<file path="src/rtl/optialu_pkg.sv">
// Shared types and widths for the optialu_arb ALU-sharing sequencer.
package optialu_pkg;

    localparam int DATA_W = 32;

    typedef logic [3:0] opcode_t;

    typedef enum logic [1:0] {
        IDLE,
        EXEC,
        RESP
    } state_t;

    typedef struct packed {
        opcode_t           opcode;
        logic [DATA_W-1:0] a;
        logic [DATA_W-1:0] b;
        logic              cin;
        logic              bin;
    } cmd_t;

    typedef struct packed {
        logic              id;
        logic [DATA_W-1:0] result;
        logic              cout;
        logic              bout;
    } rsp_t;

endpackage

</file>
<file path="src/rtl/optialu_arb_if.sv">
// Bundle of the two requester ports, the response port and the shared-ALU port.
interface optialu_arb_if;
    import optialu_pkg::*;

    logic              req0_valid;
    logic              req0_ready;
    opcode_t           req0_opcode;
    logic [DATA_W-1:0] req0_a;
    logic [DATA_W-1:0] req0_b;
    logic              req0_cin;
    logic              req0_bin;

    logic              req1_valid;
    logic              req1_ready;
    opcode_t           req1_opcode;
    logic [DATA_W-1:0] req1_a;
    logic [DATA_W-1:0] req1_b;
    logic              req1_cin;
    logic              req1_bin;

    logic              rsp_valid;
    logic              rsp_ready;
    logic              rsp_id;
    logic [DATA_W-1:0] rsp_result;
    logic              rsp_cout;
    logic              rsp_bout;

    logic              alu_en;
    opcode_t           alu_opcode;
    logic [DATA_W-1:0] alu_a;
    logic [DATA_W-1:0] alu_b;
    logic              alu_cin;
    logic              alu_bin;
    logic [DATA_W-1:0] alu_result;
    logic              alu_cout;
    logic              alu_bout;

    modport slave (
        input  req0_valid, req0_opcode, req0_a, req0_b, req0_cin, req0_bin,
        input  req1_valid, req1_opcode, req1_a, req1_b, req1_cin, req1_bin,
        output req0_ready, req1_ready,
        output rsp_valid, rsp_id, rsp_result, rsp_cout, rsp_bout,
        input  rsp_ready,
        output alu_en, alu_opcode, alu_a, alu_b, alu_cin, alu_bin,
        input  alu_result, alu_cout, alu_bout
    );

    modport master (
        output req0_valid, req0_opcode, req0_a, req0_b, req0_cin, req0_bin,
        output req1_valid, req1_opcode, req1_a, req1_b, req1_cin, req1_bin,
        input  req0_ready, req1_ready,
        input  rsp_valid, rsp_id, rsp_result, rsp_cout, rsp_bout,
        output rsp_ready,
        input  alu_en, alu_opcode, alu_a, alu_b, alu_cin, alu_bin,
        output alu_result, alu_cout, alu_bout
    );

endinterface

</file>
<file path="src/rtl/optialu_rr_arb.sv">
// Two-way arbiter with one-hot grant; round-robin by default,
// fixed priority to requester 0 when OPTIALU_ARB_FIXED_PRIO_EN is defined.
module optialu_rr_arb (
    input  logic       clk,
    input  logic       rst_n,
    input  logic [1:0] req,
    input  logic       en,
    output logic [1:0] grant
);

`ifdef OPTIALU_ARB_FIXED_PRIO_EN

    always_comb begin
        grant = 2'b00;
        if (en) begin
            if (req[0])      grant = 2'b01;
            else if (req[1]) grant = 2'b10;
        end
    end

`else

    // prio names the requester that wins a tie: the one not granted last.
    logic prio;

    always_comb begin
        grant = 2'b00;
        if (en) begin
            if (req[0] && (!req[1] || !prio)) grant = 2'b01;
            else if (req[1])                  grant = 2'b10;
        end
    end

    always_ff @(posedge clk or negedge rst_n) begin
        if (!rst_n)      prio <= 1'b0;
        else if (|grant) prio <= grant[0];
    end

`endif

endmodule

</file>
<file path="src/rtl/optialu_arb.sv">
// Lets two requesters share one external ALU: grant, hold operands for
// SETTLE_CYCLES, capture the result. Build option: OPTIALU_ARB_FIXED_PRIO_EN.
module optialu_arb
    import optialu_pkg::*;
#(
    parameter int unsigned SETTLE_CYCLES = 1
) (
    input logic          clk,
    input logic          rst_n,
    optialu_arb_if.slave bus
);

    state_t     state;
    state_t     state_nxt;
    logic [3:0] cnt;
    logic [1:0] grant;
    logic       owner;
    cmd_t       cmd;
    cmd_t       req_cmd;
    rsp_t       rsp;

    // Gating with rst_n keeps the ready pulses low while reset is held.
    optialu_rr_arb u_arb (
        .clk   (clk),
        .rst_n (rst_n),
        .req   ({bus.req1_valid, bus.req0_valid}),
        .en    ((state == IDLE) && rst_n),
        .grant (grant)
    );

    assign req_cmd = grant[1]
        ? {bus.req1_opcode, bus.req1_a, bus.req1_b, bus.req1_cin, bus.req1_bin}
        : {bus.req0_opcode, bus.req0_a, bus.req0_b, bus.req0_cin, bus.req0_bin};

    // NOTE: sequential state uses non-blocking assignments so all registers see pre-edge values.
    always_ff @(posedge clk or negedge rst_n) begin
        if (!rst_n) state <= IDLE;
        else        state <= state_nxt;
    end

    // NOTE: state_nxt is defaulted before the case so no path leaves it unassigned (no latch).
    always_comb begin
        state_nxt = state;
        case (state)
            IDLE:    if (|grant)           state_nxt = EXEC;
            EXEC:    if (cnt == 4'd1)      state_nxt = RESP;
            RESP:    if (bus.rsp_ready)    state_nxt = IDLE;
            default:                       state_nxt = IDLE;
        endcase
    end

    always_ff @(posedge clk or negedge rst_n) begin
        if (!rst_n) begin
            cmd   <= '0;
            owner <= 1'b0;
            cnt   <= '0;
            rsp   <= '0;
        end else begin
            case (state)
                IDLE: begin
                    if (|grant) begin
                        cmd   <= req_cmd;
                        owner <= grant[1];
                        cnt   <= 4'(SETTLE_CYCLES);
                    end
                end
                EXEC: begin
                    cnt <= cnt - 4'd1;
                    if (cnt == 4'd1)
                        rsp <= '{id: owner, result: bus.alu_result,
                                 cout: bus.alu_cout, bout: bus.alu_bout};
                end
                default: ;
            endcase
        end
    end

    assign bus.req0_ready = grant[0];
    assign bus.req1_ready = grant[1];

    assign bus.alu_en     = (state == EXEC);
    assign bus.alu_opcode = cmd.opcode;
    assign bus.alu_a      = cmd.a;
    assign bus.alu_b      = cmd.b;
    assign bus.alu_cin    = cmd.cin;
    assign bus.alu_bin    = cmd.bin;

    assign bus.rsp_valid  = (state == RESP);
    assign bus.rsp_id     = rsp.id;
    assign bus.rsp_result = rsp.result;
    assign bus.rsp_cout   = rsp.cout;
    assign bus.rsp_bout   = rsp.bout;

endmodule

</file>
<file path="src/flat_wrapper.sv">
// flat-port wrapper written by rule: the top's interface ports become plain ports
module optialu_arb_flat import optialu_pkg::*;
#(
    parameter int unsigned SETTLE_CYCLES = 1
)
  (clk, rst_n, bus_req0_valid, bus_req0_opcode, bus_req0_a, bus_req0_b, bus_req0_cin, bus_req0_bin, bus_req1_valid, bus_req1_opcode, bus_req1_a, bus_req1_b, bus_req1_cin, bus_req1_bin, bus_req0_ready, bus_req1_ready, bus_rsp_valid, bus_rsp_id, bus_rsp_result, bus_rsp_cout, bus_rsp_bout, bus_rsp_ready, bus_alu_en, bus_alu_opcode, bus_alu_a, bus_alu_b, bus_alu_cin, bus_alu_bin, bus_alu_result, bus_alu_cout, bus_alu_bout);
  optialu_arb_if bus_i ();
  input logic clk;
  input logic rst_n;
  input wire logic [$bits(bus_i.req0_valid)-1:0] bus_req0_valid;
  input wire logic [$bits(bus_i.req0_opcode)-1:0] bus_req0_opcode;
  input wire logic [$bits(bus_i.req0_a)-1:0] bus_req0_a;
  input wire logic [$bits(bus_i.req0_b)-1:0] bus_req0_b;
  input wire logic [$bits(bus_i.req0_cin)-1:0] bus_req0_cin;
  input wire logic [$bits(bus_i.req0_bin)-1:0] bus_req0_bin;
  input wire logic [$bits(bus_i.req1_valid)-1:0] bus_req1_valid;
  input wire logic [$bits(bus_i.req1_opcode)-1:0] bus_req1_opcode;
  input wire logic [$bits(bus_i.req1_a)-1:0] bus_req1_a;
  input wire logic [$bits(bus_i.req1_b)-1:0] bus_req1_b;
  input wire logic [$bits(bus_i.req1_cin)-1:0] bus_req1_cin;
  input wire logic [$bits(bus_i.req1_bin)-1:0] bus_req1_bin;
  output wire logic [$bits(bus_i.req0_ready)-1:0] bus_req0_ready;
  output wire logic [$bits(bus_i.req1_ready)-1:0] bus_req1_ready;
  output wire logic [$bits(bus_i.rsp_valid)-1:0] bus_rsp_valid;
  output wire logic [$bits(bus_i.rsp_id)-1:0] bus_rsp_id;
  output wire logic [$bits(bus_i.rsp_result)-1:0] bus_rsp_result;
  output wire logic [$bits(bus_i.rsp_cout)-1:0] bus_rsp_cout;
  output wire logic [$bits(bus_i.rsp_bout)-1:0] bus_rsp_bout;
  input wire logic [$bits(bus_i.rsp_ready)-1:0] bus_rsp_ready;
  output wire logic [$bits(bus_i.alu_en)-1:0] bus_alu_en;
  output wire logic [$bits(bus_i.alu_opcode)-1:0] bus_alu_opcode;
  output wire logic [$bits(bus_i.alu_a)-1:0] bus_alu_a;
  output wire logic [$bits(bus_i.alu_b)-1:0] bus_alu_b;
  output wire logic [$bits(bus_i.alu_cin)-1:0] bus_alu_cin;
  output wire logic [$bits(bus_i.alu_bin)-1:0] bus_alu_bin;
  input wire logic [$bits(bus_i.alu_result)-1:0] bus_alu_result;
  input wire logic [$bits(bus_i.alu_cout)-1:0] bus_alu_cout;
  input wire logic [$bits(bus_i.alu_bout)-1:0] bus_alu_bout;
  assign bus_i.req0_valid = bus_req0_valid;
  assign bus_i.req0_opcode = bus_req0_opcode;
  assign bus_i.req0_a = bus_req0_a;
  assign bus_i.req0_b = bus_req0_b;
  assign bus_i.req0_cin = bus_req0_cin;
  assign bus_i.req0_bin = bus_req0_bin;
  assign bus_i.req1_valid = bus_req1_valid;
  assign bus_i.req1_opcode = bus_req1_opcode;
  assign bus_i.req1_a = bus_req1_a;
  assign bus_i.req1_b = bus_req1_b;
  assign bus_i.req1_cin = bus_req1_cin;
  assign bus_i.req1_bin = bus_req1_bin;
  assign bus_req0_ready = bus_i.req0_ready;
  assign bus_req1_ready = bus_i.req1_ready;
  assign bus_rsp_valid = bus_i.rsp_valid;
  assign bus_rsp_id = bus_i.rsp_id;
  assign bus_rsp_result = bus_i.rsp_result;
  assign bus_rsp_cout = bus_i.rsp_cout;
  assign bus_rsp_bout = bus_i.rsp_bout;
  assign bus_i.rsp_ready = bus_rsp_ready;
  assign bus_alu_en = bus_i.alu_en;
  assign bus_alu_opcode = bus_i.alu_opcode;
  assign bus_alu_a = bus_i.alu_a;
  assign bus_alu_b = bus_i.alu_b;
  assign bus_alu_cin = bus_i.alu_cin;
  assign bus_alu_bin = bus_i.alu_bin;
  assign bus_i.alu_result = bus_alu_result;
  assign bus_i.alu_cout = bus_alu_cout;
  assign bus_i.alu_bout = bus_alu_bout;
  optialu_arb #(.SETTLE_CYCLES(SETTLE_CYCLES)) u_core (.clk(clk), .rst_n(rst_n), .bus(bus_i));
endmodule
</file>
<file path="config.mk">
export PLATFORM = asap7
export DESIGN_NAME = optialu_arb_flat
export DESIGN_NICKNAME = d
export VERILOG_FILES = /design/src/rtl/optialu_pkg.sv /design/src/rtl/optialu_arb_if.sv /design/src/rtl/optialu_rr_arb.sv /design/src/rtl/optialu_arb.sv /design/src/flat_wrapper.sv
export SDC_FILE = /design/constraint.sdc
export NUM_CORES = 1
export LEC_CHECK = 0
export BUFFER_PORTS_ARGS = -buffer_cell BUFx2_ASAP7_75t_R
export CORE_MARGIN = 0.5
export CORE_UTILIZATION = 38
export CORNER = TC
export CTS_CLUSTER_DIAMETER = 8
export DETAILED_ROUTE_END_ITERATION = 12
export PLACE_DENSITY = 0.8
export SLEW_MARGIN = 25
export SYNTH_ARGS = -nofsm -noshare
export SYNTH_HDL_FRONTEND = slang
export SYNTH_SLANG_ARGS = --single-unit
</file>
<file path="constraint.sdc">
# times in ps, capacitances in fF
create_clock -name clk -period 310 [get_ports clk]
set_clock_uncertainty 10 [all_clocks]
set_input_delay 15.5 -clock clk [delete_from_list [all_inputs] [get_ports clk]]
set_output_delay 15.5 -clock clk [all_outputs]
set_load 0.5 [all_outputs]
</file>
==> impl_results.md, run 1 <==
- Gpl congestion: between 0.5 and 0.6
- CP startpoint kind: flop
- Routed Wire Length: 2860 um
- I/O Buffers: 287
- Later-pin clock latency in the skew report: 82 ps
- Sw Pwr: 849 uW
- Clock Path Buffers: 2
- Failing checks: hold timing
- Layout area overhead: 84.9%
- H-tree depth: 4
- CP endpoint kind: flop
- Launch point of the worst path: u_core.state[0]$_DFFE_PN0P_
- Fmax: around 3300 MHz
- Fin util: 0.716
- First-pass GRT wire length: 3470 um
- CTS root buf: BUFx4
- Synth Flop Type: DFFASRHQNx1
- Dominant cell type by area after synthesis: DFFASRHQNx1
- Post-synth top area share: 0.579
- Hold WC Path Type: in2reg
- Min Tclk post-route: 303 ps
- Synth top cells by count: INVx1 (114), DFFASRHQNx1 (113), AO222x2 (70)
- Final setup vio count: 0
- Cells on worst reg2reg path: 5
- Post-DR wirelength/cell: about 2.1 um
- # nets final: about 1400
- Clock share of power: 0.197
- Gate power share: 0.497
- Die area: 224 um^2
- Clock tree from TritonCTS: built
- Core box area: 191 um^2
- Setup ws final: 6.61 ps
- Hold Crit Start: bus_alu_result[0]
- Slew Viols, Final: 0
- Most common cell in the synthesized netlist: INVx1
- Vias per std cell: 6.54
- IO Pins: approximately 290
- Synth area leaders: DFFASRHQNx1 (58%), AO222x2 (17%), INVx1 (6.7%), AND4x1 (5.1%), AO21x1 (4.3%)
- Synthesized area per cell: 0.169 um^2
- Worst R2R Start: u_core.state[0]$_DFFE_PN0P_
- Crit path DAT: 356 ps
- Initial DRC Count: 260
- R2R Setup Slk: 7 ps
- Antenna cells: 0
- Pre-CTS WS: 50.3 ps
- YS warnings: 1
- DR pass1 iterations: 4
- Dpl hpwl: 1430 um
- Clock Sinks: 113
- Seq pwr share: 0.306
- CP Max Fanout: 33
- Antenna violation net count after detailed routing: 0
- Worst Tran Pin Value: 197 ps
- Min-Delay Path Depth: 3
- Tcrit/Tclk final: 0.979
- Outcome: finished, violations left
- Number of global-route vias before repair: 7097
- Cell breakdown of the critical path: AND4x1 -> OA21x2 -> BUFx6f -> AO222x2 -> BUFx2
- Slowest cell on crit path: DFFASRHQNx1
- Synthesized area: 74.0 um^2
- Gr ovfl total: 0
- DRC viols: 0
- Int Power: approximately 1700 uW
- Req. time, crit path: 363 ps
- Async set-reset flop share out of synthesis: 1.00
- Seq cells post-synth: 113
- Leak Pwr: 0.101 uW
- Die Wd: 15.0 um
- Starting Density: 0.387
- CTS Buf Count: 17
- Synthesized instance count: 437
- PwrDens: 18900 nW/um^2
- Number of max-cap violations: 0
- Largest net degree at the start of global routing: 71
- Distinct cells, synth: 26
- Switching part of the total: 0.328
- Fin Setup TNS: 0 ps
- Crit path largest cell delay: 68 ps
- Vias: roughly 9000
- Die height: approximately 15 um
- Site Rows: 51
- Clock Pin Slew Worst Setup and Hold Paths: 15 ps
- Share of cells above drive strength 1: 0.660
- Crit path kind: reg2reg
- Worst hold slack: -36.8 ps
- Final non-filler cell total: ~1400
- Placed insts: 912
- Final Hold Fails: 142
- VDD IR max: 6.16 mV
- Normalized max-slew margin: 0.384
- Total GRT Usage: 0.121
- Sequential share of the synthesized area: 0.579
- Min-Delay Endpoint: u_core.bus.rsp_result[0]$_DFFE_PN0P_
- RR Endpoint: u_core.bus.alu_a[4]$_DFFE_PN0P_
[layer usage]
| layer | vias up | GRT usage | wire length (um) |
|---|---|---|---|
| M3 | 1084 | 0.232 | 1420 |
| M7 | - | 0 | 0 |
| M6 | 0 | 0 | 0 |
| M2 | 4588 | 0.256 | 797 |
| M1 | 3106 | - | - |
| M4 | 170 | 0.0633 | 497 |
| M5 | 2 | 0.0461 | 138 |
[worst max-delay path: cells and delay by family (launching register included)]
kind	cells	cell delay [ps]
DFF	1	68
AOI/OAI and AO/OA	2	85
buffers and inverters	2	55
and+or+nand+nor	1	48
[layout make-up]
| cell class | instances | area (um^2) |
|---|---|---|
| repair buffers | 724 | 53.4 |
| inverters | 114 | 4.99 |
| flip-flops and latches | 113 | 42.8 |
| multi-input cells | 170 | 22.5 |
| clock buffers | 23 | 4.46 |
| tie cells | 113 | 4.94 |
| clock inverters | 9 | 0.816 |
| fillers | 732 | 54.2 |
| well taps | 102 | 2.97 |
[power by group through the flow]
stage          Combinational [uW]  Sequential, uW  Clock [uW]
5_1_grt                      1330             799         527
3_3_place_gp                  956             785           0
3_5_place_dp                  965             789           0
2_1_floorplan                 679             778           0
6_report                     1290             792         511
4_1_cts                      1060             779         511
[registers in the layout, summed over array words and instances, names as in the netlist]
| register | cells |
|---|---|
| u_core.bus.alu_a | 32 |
| u_core.bus.alu_b | 32 |
| u_core.bus.rsp_result | 32 |
| u_core.bus.alu_opcode | 4 |
| u_core.cnt | 4 |
| u_core.state | 2 |
| u_core.bus.alu_bin | 1 |
| u_core.bus.alu_cin | 1 |
| u_core.bus.rsp_bout | 1 |
| u_core.bus.rsp_cout | 1 |
| u_core.bus.rsp_id | 1 |
| u_core.owner | 1 |
| u_core.u_arb.prio | 1 |
[placed cells by master, fill, tap and decap left out]
master       count
INVx5            2
TIEHIx1        113
AND4x1          37
AND3x4           1
BUFx3           11
XNOR2x2          1
DFFASRHQNx1    113
BUFx4            1
AND2x2           1
BUFx10          22
AO21x1          36
OA21x2           2
INVx4            4
BUFx6f           4
AO211x2          1
NAND3x1          1
NOR2x1           2
INVx6            1
AO222x2         70
AOI22x1          1
AO31x2           1
AO32x1           2
AND3x1           4
BUFx2          709
NAND2x1          3
AND5x1           1
INVx3            2
INVx1          114
OR2x2            1
OA31x2           1
AOI21x1          4
[through the flow]
step	power, uW	cell area (um^2)
3_5_place_dp	1750	101
2_1_floorplan	1460	78.9
3_3_place_gp	1740	101
5_1_grt	2660	137
4_1_cts	2350	120
6_report	2590	137
[kinds of logic (layout without fill, tap and decap cells)]
logic type                Yosys count  after routing  share of synthesized area
AOI/OAI and AO/OA                 117            118                      0.230
xor gates and xnor gates            1              1                    0.00217
buffers and inverters             154            870                      0.119
DFF                               113            113                      0.579
other                               1            113                   0.000591
and+or+nand+nor                    51             51                     0.0691
[how the worst max path moves through the flow]
stage,depth (start not counted),end,slack [ps]
global placement,4,u_core.bus.alu_b[30]$_DFFE_PN0P_,57
CTS,3,bus_req0_ready,3
global route,4,bus_req1_ready,-0.1
detailed placement,4,u_core.bus.alu_b[1]$_DFFE_PN0P_,50
finish,5,u_core.bus.alu_a[4]$_DFFE_PN0P_,7
floorplan,6,u_core.bus.alu_a[0]$_DFFE_PN0P_,69
[timing repair]
item,CTS,global route
endpoints found under the setup margin,2,2
gates cloned,0,2
resized for setup,3,1
setup buffers,2,0
hold buffers,192,229
endpoints found under the hold margin,225,214
No activity file was read; power rests on OpenSTA's default activity.
==> run 2, diff against run 1 <==
--- a/config.mk
+++ b/config.mk
@@ -6,12 +6,14 @@
 export NUM_CORES = 1
 export LEC_CHECK = 0
 export BUFFER_PORTS_ARGS = -buffer_cell BUFx2_ASAP7_75t_R
+export CELL_PAD_IN_SITES_DETAIL_PLACEMENT = 0
+export CELL_PAD_IN_SITES_GLOBAL_PLACEMENT = 2
 export CORE_MARGIN = 0.5
-export CORE_UTILIZATION = 38
+export CORE_UTILIZATION = 30
 export CORNER = TC
 export CTS_CLUSTER_DIAMETER = 8
 export DETAILED_ROUTE_END_ITERATION = 12
-export PLACE_DENSITY = 0.8
+export PLACE_DENSITY = 0.94
 export SLEW_MARGIN = 25
 export SYNTH_ARGS = -nofsm -noshare
 export SYNTH_HDL_FRONTEND = slang
==> run 2 against run 1 <==
  * The flow still finishes with violations (hold timing)
  * Non-clock buffer count up 17
  * Global-route usage decreased by 2.5 points
  * Routed wire length decreased by 9.2%
  * Total power decreased by 5.0%
  * Sequential power is 1% lower
  * Maximum frequency is 1.4% lower
  * Worst setup slack got worse by 4.4 ps
  * First-iteration DRC count fell by 32%
  * Via count shrank 4.5%
  * Final cell count grew 2.0%
  * Utilization decreased by 15 points
  * Largest power group unchanged
==> impl_results.md, run 2 (synthesis results as in run 1) <==
- Crit path largest cell delay: between 70 and 80 ps
- CP endpoint kind: flop
- Req. time, crit path: 376 ps
- Area post-placement: between 100 and 150 um^2
- CP Max Fanout: 36
- IO Pins: between 200 and 300
- Clock share of power: 0.200
- CTS root buf: BUFx4
- Antenna cells: 0
- Total power: roughly 2500 uW
- CP dominant cell by count: AND3x4
- Cell breakdown of the critical path: AND3x4 -> AND3x4 -> BUFx3 -> BUFx4 -> AO222x2 -> BUFx2
- Die height: 16.7 um
- Min Tclk post-route: 308 ps
- Fmax: 3250 MHz
- Routed Wire Length: 2590 um
- CP startpoint kind: flop
- Post-DR wirelength/cell: 1.86 um
- M3 usage: 0.184
- I/O Buffers: roughly 290
- # nets final: 1448
- Failing checks: hold timing
- GR Util M4: 0.0477
- Final non-filler cell total: roughly 1400
- Die Wd: 16.7 um
- Gr ovfl total: 0
- Number of max-cap violations: 0
- Slowest cell on crit path: DFFASRHQNx1
- Share of cells above drive strength 1: 0.664
- Worst R2R Start: u_core.state[0]$_DFFE_PN0P_
- DRC viols: 0
- Clock Path Buffers: 2
- H-tree depth: 4
- Crit path kind: reg2reg
- DR pass1 iterations: 4
- Starting Density: 0.302
- Commonest non-fill, non-tap cell in the layout: BUFx2
- Site Rows: 58
- VDD IR max: about 6.0 mV
- Fin util: 0.566
- Final setup vio count: 0
- M2 GRT Util: 0.211
- FF/Latch Area: 42.8 um^2
- Clock Sinks: about 110
- Clock Pin Slew Worst Setup and Hold Paths: around 15 ps
- Crit path DAT: 374 ps
- Later-pin clock latency in the skew report: 83 ps
- Footprint of the multi-input gates: 22.5 um^2
- GRT busiest layer: M2
- Hold Crit Start: bus_req1_b[12]
- Leak Pwr: roughly 0.10 uW
- Vias: 8548
- Leading cell types in the layout, fill and taps excluded: BUFx2 (712), INVx1 (114), DFFASRHQNx1 (113), TIEHIx1 (113), AO222x2 (70)
- Int Power: 1680 uW
- Fillers: 1106
- Crit path buf inv count: 3
- Die area: 279 um^2
- Dpl hpwl: 1440 um
- PwrDens: 17700 nW/um^2
- Top delay family on crit path: buffers and inverters
- Placed insts: 928
- Worst hold slack: -20.6 ps
- Vias per std cell: 6.12
- Antenna violation net count after detailed routing: 0
- Clock tree from TritonCTS: built
- Gpl congestion: roughly 0.55
- Layout area overhead: 87.6%
- First-pass GRT wire length: ~3500 um
- Final Hold Fails: between 60 and 70
- Normalized max-slew margin: 0.310
- Core box area: 245 um^2
- Launch point of the worst path: u_core.state[0]$_DFFE_PN0P_
- Largest net degree at the start of global routing: 113
- Hold WC Path Type: in2reg
- Total GRT Usage: 0.0959
- Worst Tran Pin Value: ~220 ps
- Slew Viols, Final: 0
- Gate power share: 0.482
- Final instance area: 139 um^2
- Tcrit/Tclk final: 0.993
- Seq pwr share: 0.318
- Number of global-route vias before repair: around 6900
- Sw Pwr: 782 uW
- Initial DRC Count: 176
- Outcome: finished, violations left
- CTS Buf Count: 17
- Switching part of the total: 0.318
run 2: cell count changes in the layout (fill, tap and decap cells not counted), sizes merged:
cell / previous run / this run
INV: 123 / 121
BUF: 747 / 764
OA21: 2 / 1
run 2: cell type report:
class | instances | share of cell area
Clock buffer | 23 | 0.0317
Inverter | 114 | 0.0359
Clock inverter | 7 | 0.00420
Timing Repair Buffer | 741 | 0.397
Tie cell | 113 | 0.0356
Tap cell | 116 | 0.0244
Sequential cell | 113 | 0.309
Multi-Input combinational cell | 169 | 0.162
run 2: repair_timing:
action	CTS	global route
gates cloned	1	1
hold buffers	193	233
setup buffers	4	6
gates resized for setup	5	5
setup endpoints to repair	2	4
hold endpoints to repair	225	102
pin swaps	0	1
run 2: final timing paths:
path / slack, ps / cells after the start / to
hold reg to reg: 47 / 1 / u_core.bus.rsp_id$_DFFE_PN0P_
setup / recovery: 2 / 6 / u_core.bus.alu_a[0]$_DFFE_PN0P_
min in group asynchronous: 14 / 7 / u_core.u_arb.prio$_DFFE_PN0P_
setup reg to reg: 2 / 6 / u_core.bus.alu_a[0]$_DFFE_PN0P_
hold / removal: -21 / 4 / u_core.bus.alu_b[12]$_DFFE_PN0P_
max in group asynchronous: 175 / 7 / u_core.bus.alu_b[21]$_DFFE_PN0P_
run 2: power groups by stage:
stage	Combinational (uW)	Clock (uW)	Sequential, uW
6_report	1190	491	782
5_1_grt	1240	507	791
4_1_cts	1060	494	779
3_5_place_dp	972	0	787
3_3_place_gp	965	0	786
2_1_floorplan	679	0	778
run 2: worst reg2reg max path, delay by kind of cell (launching register included):
family | cells | stage delay [ps]
AOI/OAI and AO/OA | 1 | 62
buffers and inverters | 3 | 88
DFF | 1 | 74
and+or+nand+nor | 2 | 69
run 2: through the flow:
step                setup WS [ps]  TNS (ps)
detailed placement           23.2         0
global route                -2.64     -5.64
global placement             27.5         0
floorplan                    68.9         0
finish                       2.24         0
CTS                         0.300         0
run 2: routing by layer:
layer / share of wire / wire [um] / up-vias
M1: - / - / 3134
M3: 0.51 / 1330 / 829
M6: 0 / 0 / 0
M4: 0.13 / 342 / 157
M5: 0.036 / 93 / 0
M2: 0.32 / 829 / 4428
M7: 0 / 0 / -
==> run 3, diff against run 2 <==
--- a/config.mk
+++ b/config.mk
@@ -8,6 +8,7 @@
 export BUFFER_PORTS_ARGS = -buffer_cell BUFx2_ASAP7_75t_R
 export CELL_PAD_IN_SITES_DETAIL_PLACEMENT = 0
 export CELL_PAD_IN_SITES_GLOBAL_PLACEMENT = 2
+export CORE_ASPECT_RATIO = 1.5
 export CORE_MARGIN = 0.5
 export CORE_UTILIZATION = 30
 export CORNER = TC
==> run 3 against run 2 <==
  * The run still ends with hold timing unresolved
  * Via count fell by 0.57%
  * First-iteration DRC count down 2.3%
  * Clock-buffer cell count is 5 higher
  * Die area is 0.23% higher
  * Global-route usage shrank 0.30 points
  * Cell area up 1.5%
  * Routed wire length decreased by 4.1%
  * Critical endpoint is now u_core.bus.rsp_result[6]$_DFFE_PN0P_
==> impl_results.md, run 3 (synthesis results as in run 1) <==
- Crit path DAT: ~360 ps
- DRC viols: 0
- Antenna violation net count after detailed routing: 0
- Int Power: 1810 uW
- R2R Setup Slk: 9 ps
- Slew Viols, Final: 0
- Seq pwr share: 0.300
- Failing checks: hold timing
- Gpl congestion: 0.570
- Switching part of the total: 0.305
- Min Tclk post-route: 301 ps
- Clock Pin Slew Worst Setup and Hold Paths: 14 ps
- Clock tree from TritonCTS: built
- Share of cells above drive strength 1: 0.667
- Worst Tran Pin Value: 185 ps
- CP startpoint kind: flop
- Req. time, crit path: between 300 and 400 ps
- Vias: roughly 8500
- Leak Pwr: 0.106 uW
- VDD IR max: 6.13 mV
- Routed Wire Length: approximately 2500 um
- RR Endpoint: u_core.bus.rsp_result[6]$_DFFE_PN0P_
- CP Max Fanout: 29
- Outcome: finished, violations left
- Worst hold slack: -33.9 ps
- Initial DRC Count: 172
- Gate power share: 0.504
- Hold WC Path Type: in2reg
- First-pass GRT wire length: 3300 um
- DR pass1 iterations: 4
- DR WL M4: ~260 um
- Tcrit/Tclk final: 0.970
- Final non-filler cell total: 1430
- Min-Delay Endpoint: u_core.bus.alu_b[13]$_DFFE_PN0P_
- Die height: slightly above 20 um
- Clock Path Buffers: 2
- Site Rows: 71
- Dpl hpwl: approximately 1500 um
- Vias per std cell: 5.94
- Number of global-route vias before repair: 6917
- Hold Crit Start: bus_req0_b[13]
- Clock Sinks: 113
- Antenna cells: 0
- M3 routed WL: 1340 um
- Fin util: 0.577
- Fmax: 3330 MHz
- Total GRT Usage: 0.0929
- Final setup vio count: 0
- Cells on worst reg2reg path: 6
- Leading cell types in the layout, fill and taps excluded: BUFx2 (728), INVx1 (114), DFFASRHQNx1 (113), TIEHIx1 (113), AO222x2 (70)
- Core box area: 244 um^2
- CTS Buf Count: 17
- Total power: around 2600 uW
- Commonest non-fill, non-tap cell in the layout: BUFx2
- Gr ovfl total: 0
- I/O Buffers: about 290
- Post-DR wirelength/cell: 1.74 um
- Number of max-cap violations: 0
- CTS root buf: BUFx4
- IO Pins: 288
- Largest net degree at the start of global routing: slightly above 70
- Starting Density: 0.303
- Min-Delay Path Depth: 3
- Crit path kind: reg2reg
- Later-pin clock latency in the skew report: 83 ps
- H-tree depth: 4
- Placed insts: approximately 950
- Clock share of power: 0.195
- PwrDens: 18500 nW/um^2
- Die area: 280 um^2
- Layout area overhead: 90.4%
- Sw Pwr: 794 uW
- Die Wd: roughly 14 um
- Worst R2R Start: u_core.cnt[1]$_DFFE_PN0P_
- Final Hold Fails: 68
- # nets final: 1456
- M2 Wirelength: 735 um
- CP endpoint kind: flop
- Normalized max-slew margin: 0.421
-- run 3: worst max-delay path by stage --
stage                                            from  slack (ps)                                    to
after floorplan           u_core.state[1]$_DFFE_PN0P_          69       u_core.bus.alu_a[0]$_DFFE_PN0P_
after global placement    u_core.state[1]$_DFFE_PN0P_          21      u_core.bus.alu_b[16]$_DFFE_PN0P_
after detailed placement  u_core.state[1]$_DFFE_PN0P_          20       u_core.bus.alu_b[4]$_DFFE_PN0P_
after CTS                 u_core.state[1]$_DFFE_PN0P_          -4                        bus_req1_ready
after global routing      u_core.state[1]$_DFFE_PN0P_          -3                            bus_alu_en
final                       u_core.cnt[1]$_DFFE_PN0P_           9  u_core.bus.rsp_result[6]$_DFFE_PN0P_
-- run 3: per-stage QoR --
stage                     setup TNS, ps  worst slack (ps)  area, um^2
after floorplan                       0              68.9        78.9
after global placement                0              21.1         102
after detailed placement              0              19.9         102
after CTS                         -4.44             -4.44         122
after global routing              -2.54             -2.54         141
final                                 0              9.36         141
-- run 3: layout make-up --
class,instances,area (um^2)
Clock buffer,28,5.07
Clock inverter,2,0.160
Fill cell,1055,103
Inverter,114,4.99
Multi-Input combinational cell,169,22.6
Sequential cell,113,42.8
Tap cell,142,4.14
Tie cell,113,4.94
Timing Repair Buffer,749,56.2
-- run 3: metal layers --
| layer | up-vias | part of all wire | global-route usage |
|---|---|---|---|
| M5 | 0 | 0.059 | 0.0453 |
| M4 | 208 | 0.10 | 0.0348 |
| M7 | - | 0 | 0 |
| M1 | 3150 | - | - |
| M6 | 0 | 0 | 0 |
| M3 | 708 | 0.54 | 0.195 |
| M2 | 4433 | 0.30 | 0.181 |
-- run 3: timing repair --
item	4_1_cts	5_1_grt
hold buffers	200	240
setup buffers	2	2
gates cloned	1	2
pin swaps	0	2
resized for setup	8	9
hold endpoints to repair	225	197
setup endpoints to repair	4	4
-- run 3: worst max-delay path, stage by stage, from the launching register on --
cell and delay, ps:
DFFASRHQNx1 78, AND3x1 44, BUFx3 45, AND4x1 40
BUFx2 19, AO21x1 14, BUFx2 18
-- run 3: power by group through the flow --
stage	registers, uW	clock network (uW)	logic, uW
floorplan	778	0	679
global placement	787	0	960
detailed placement	789	0	968
CTS	779	513	1140
global route	791	527	1370
finish	782	508	1310
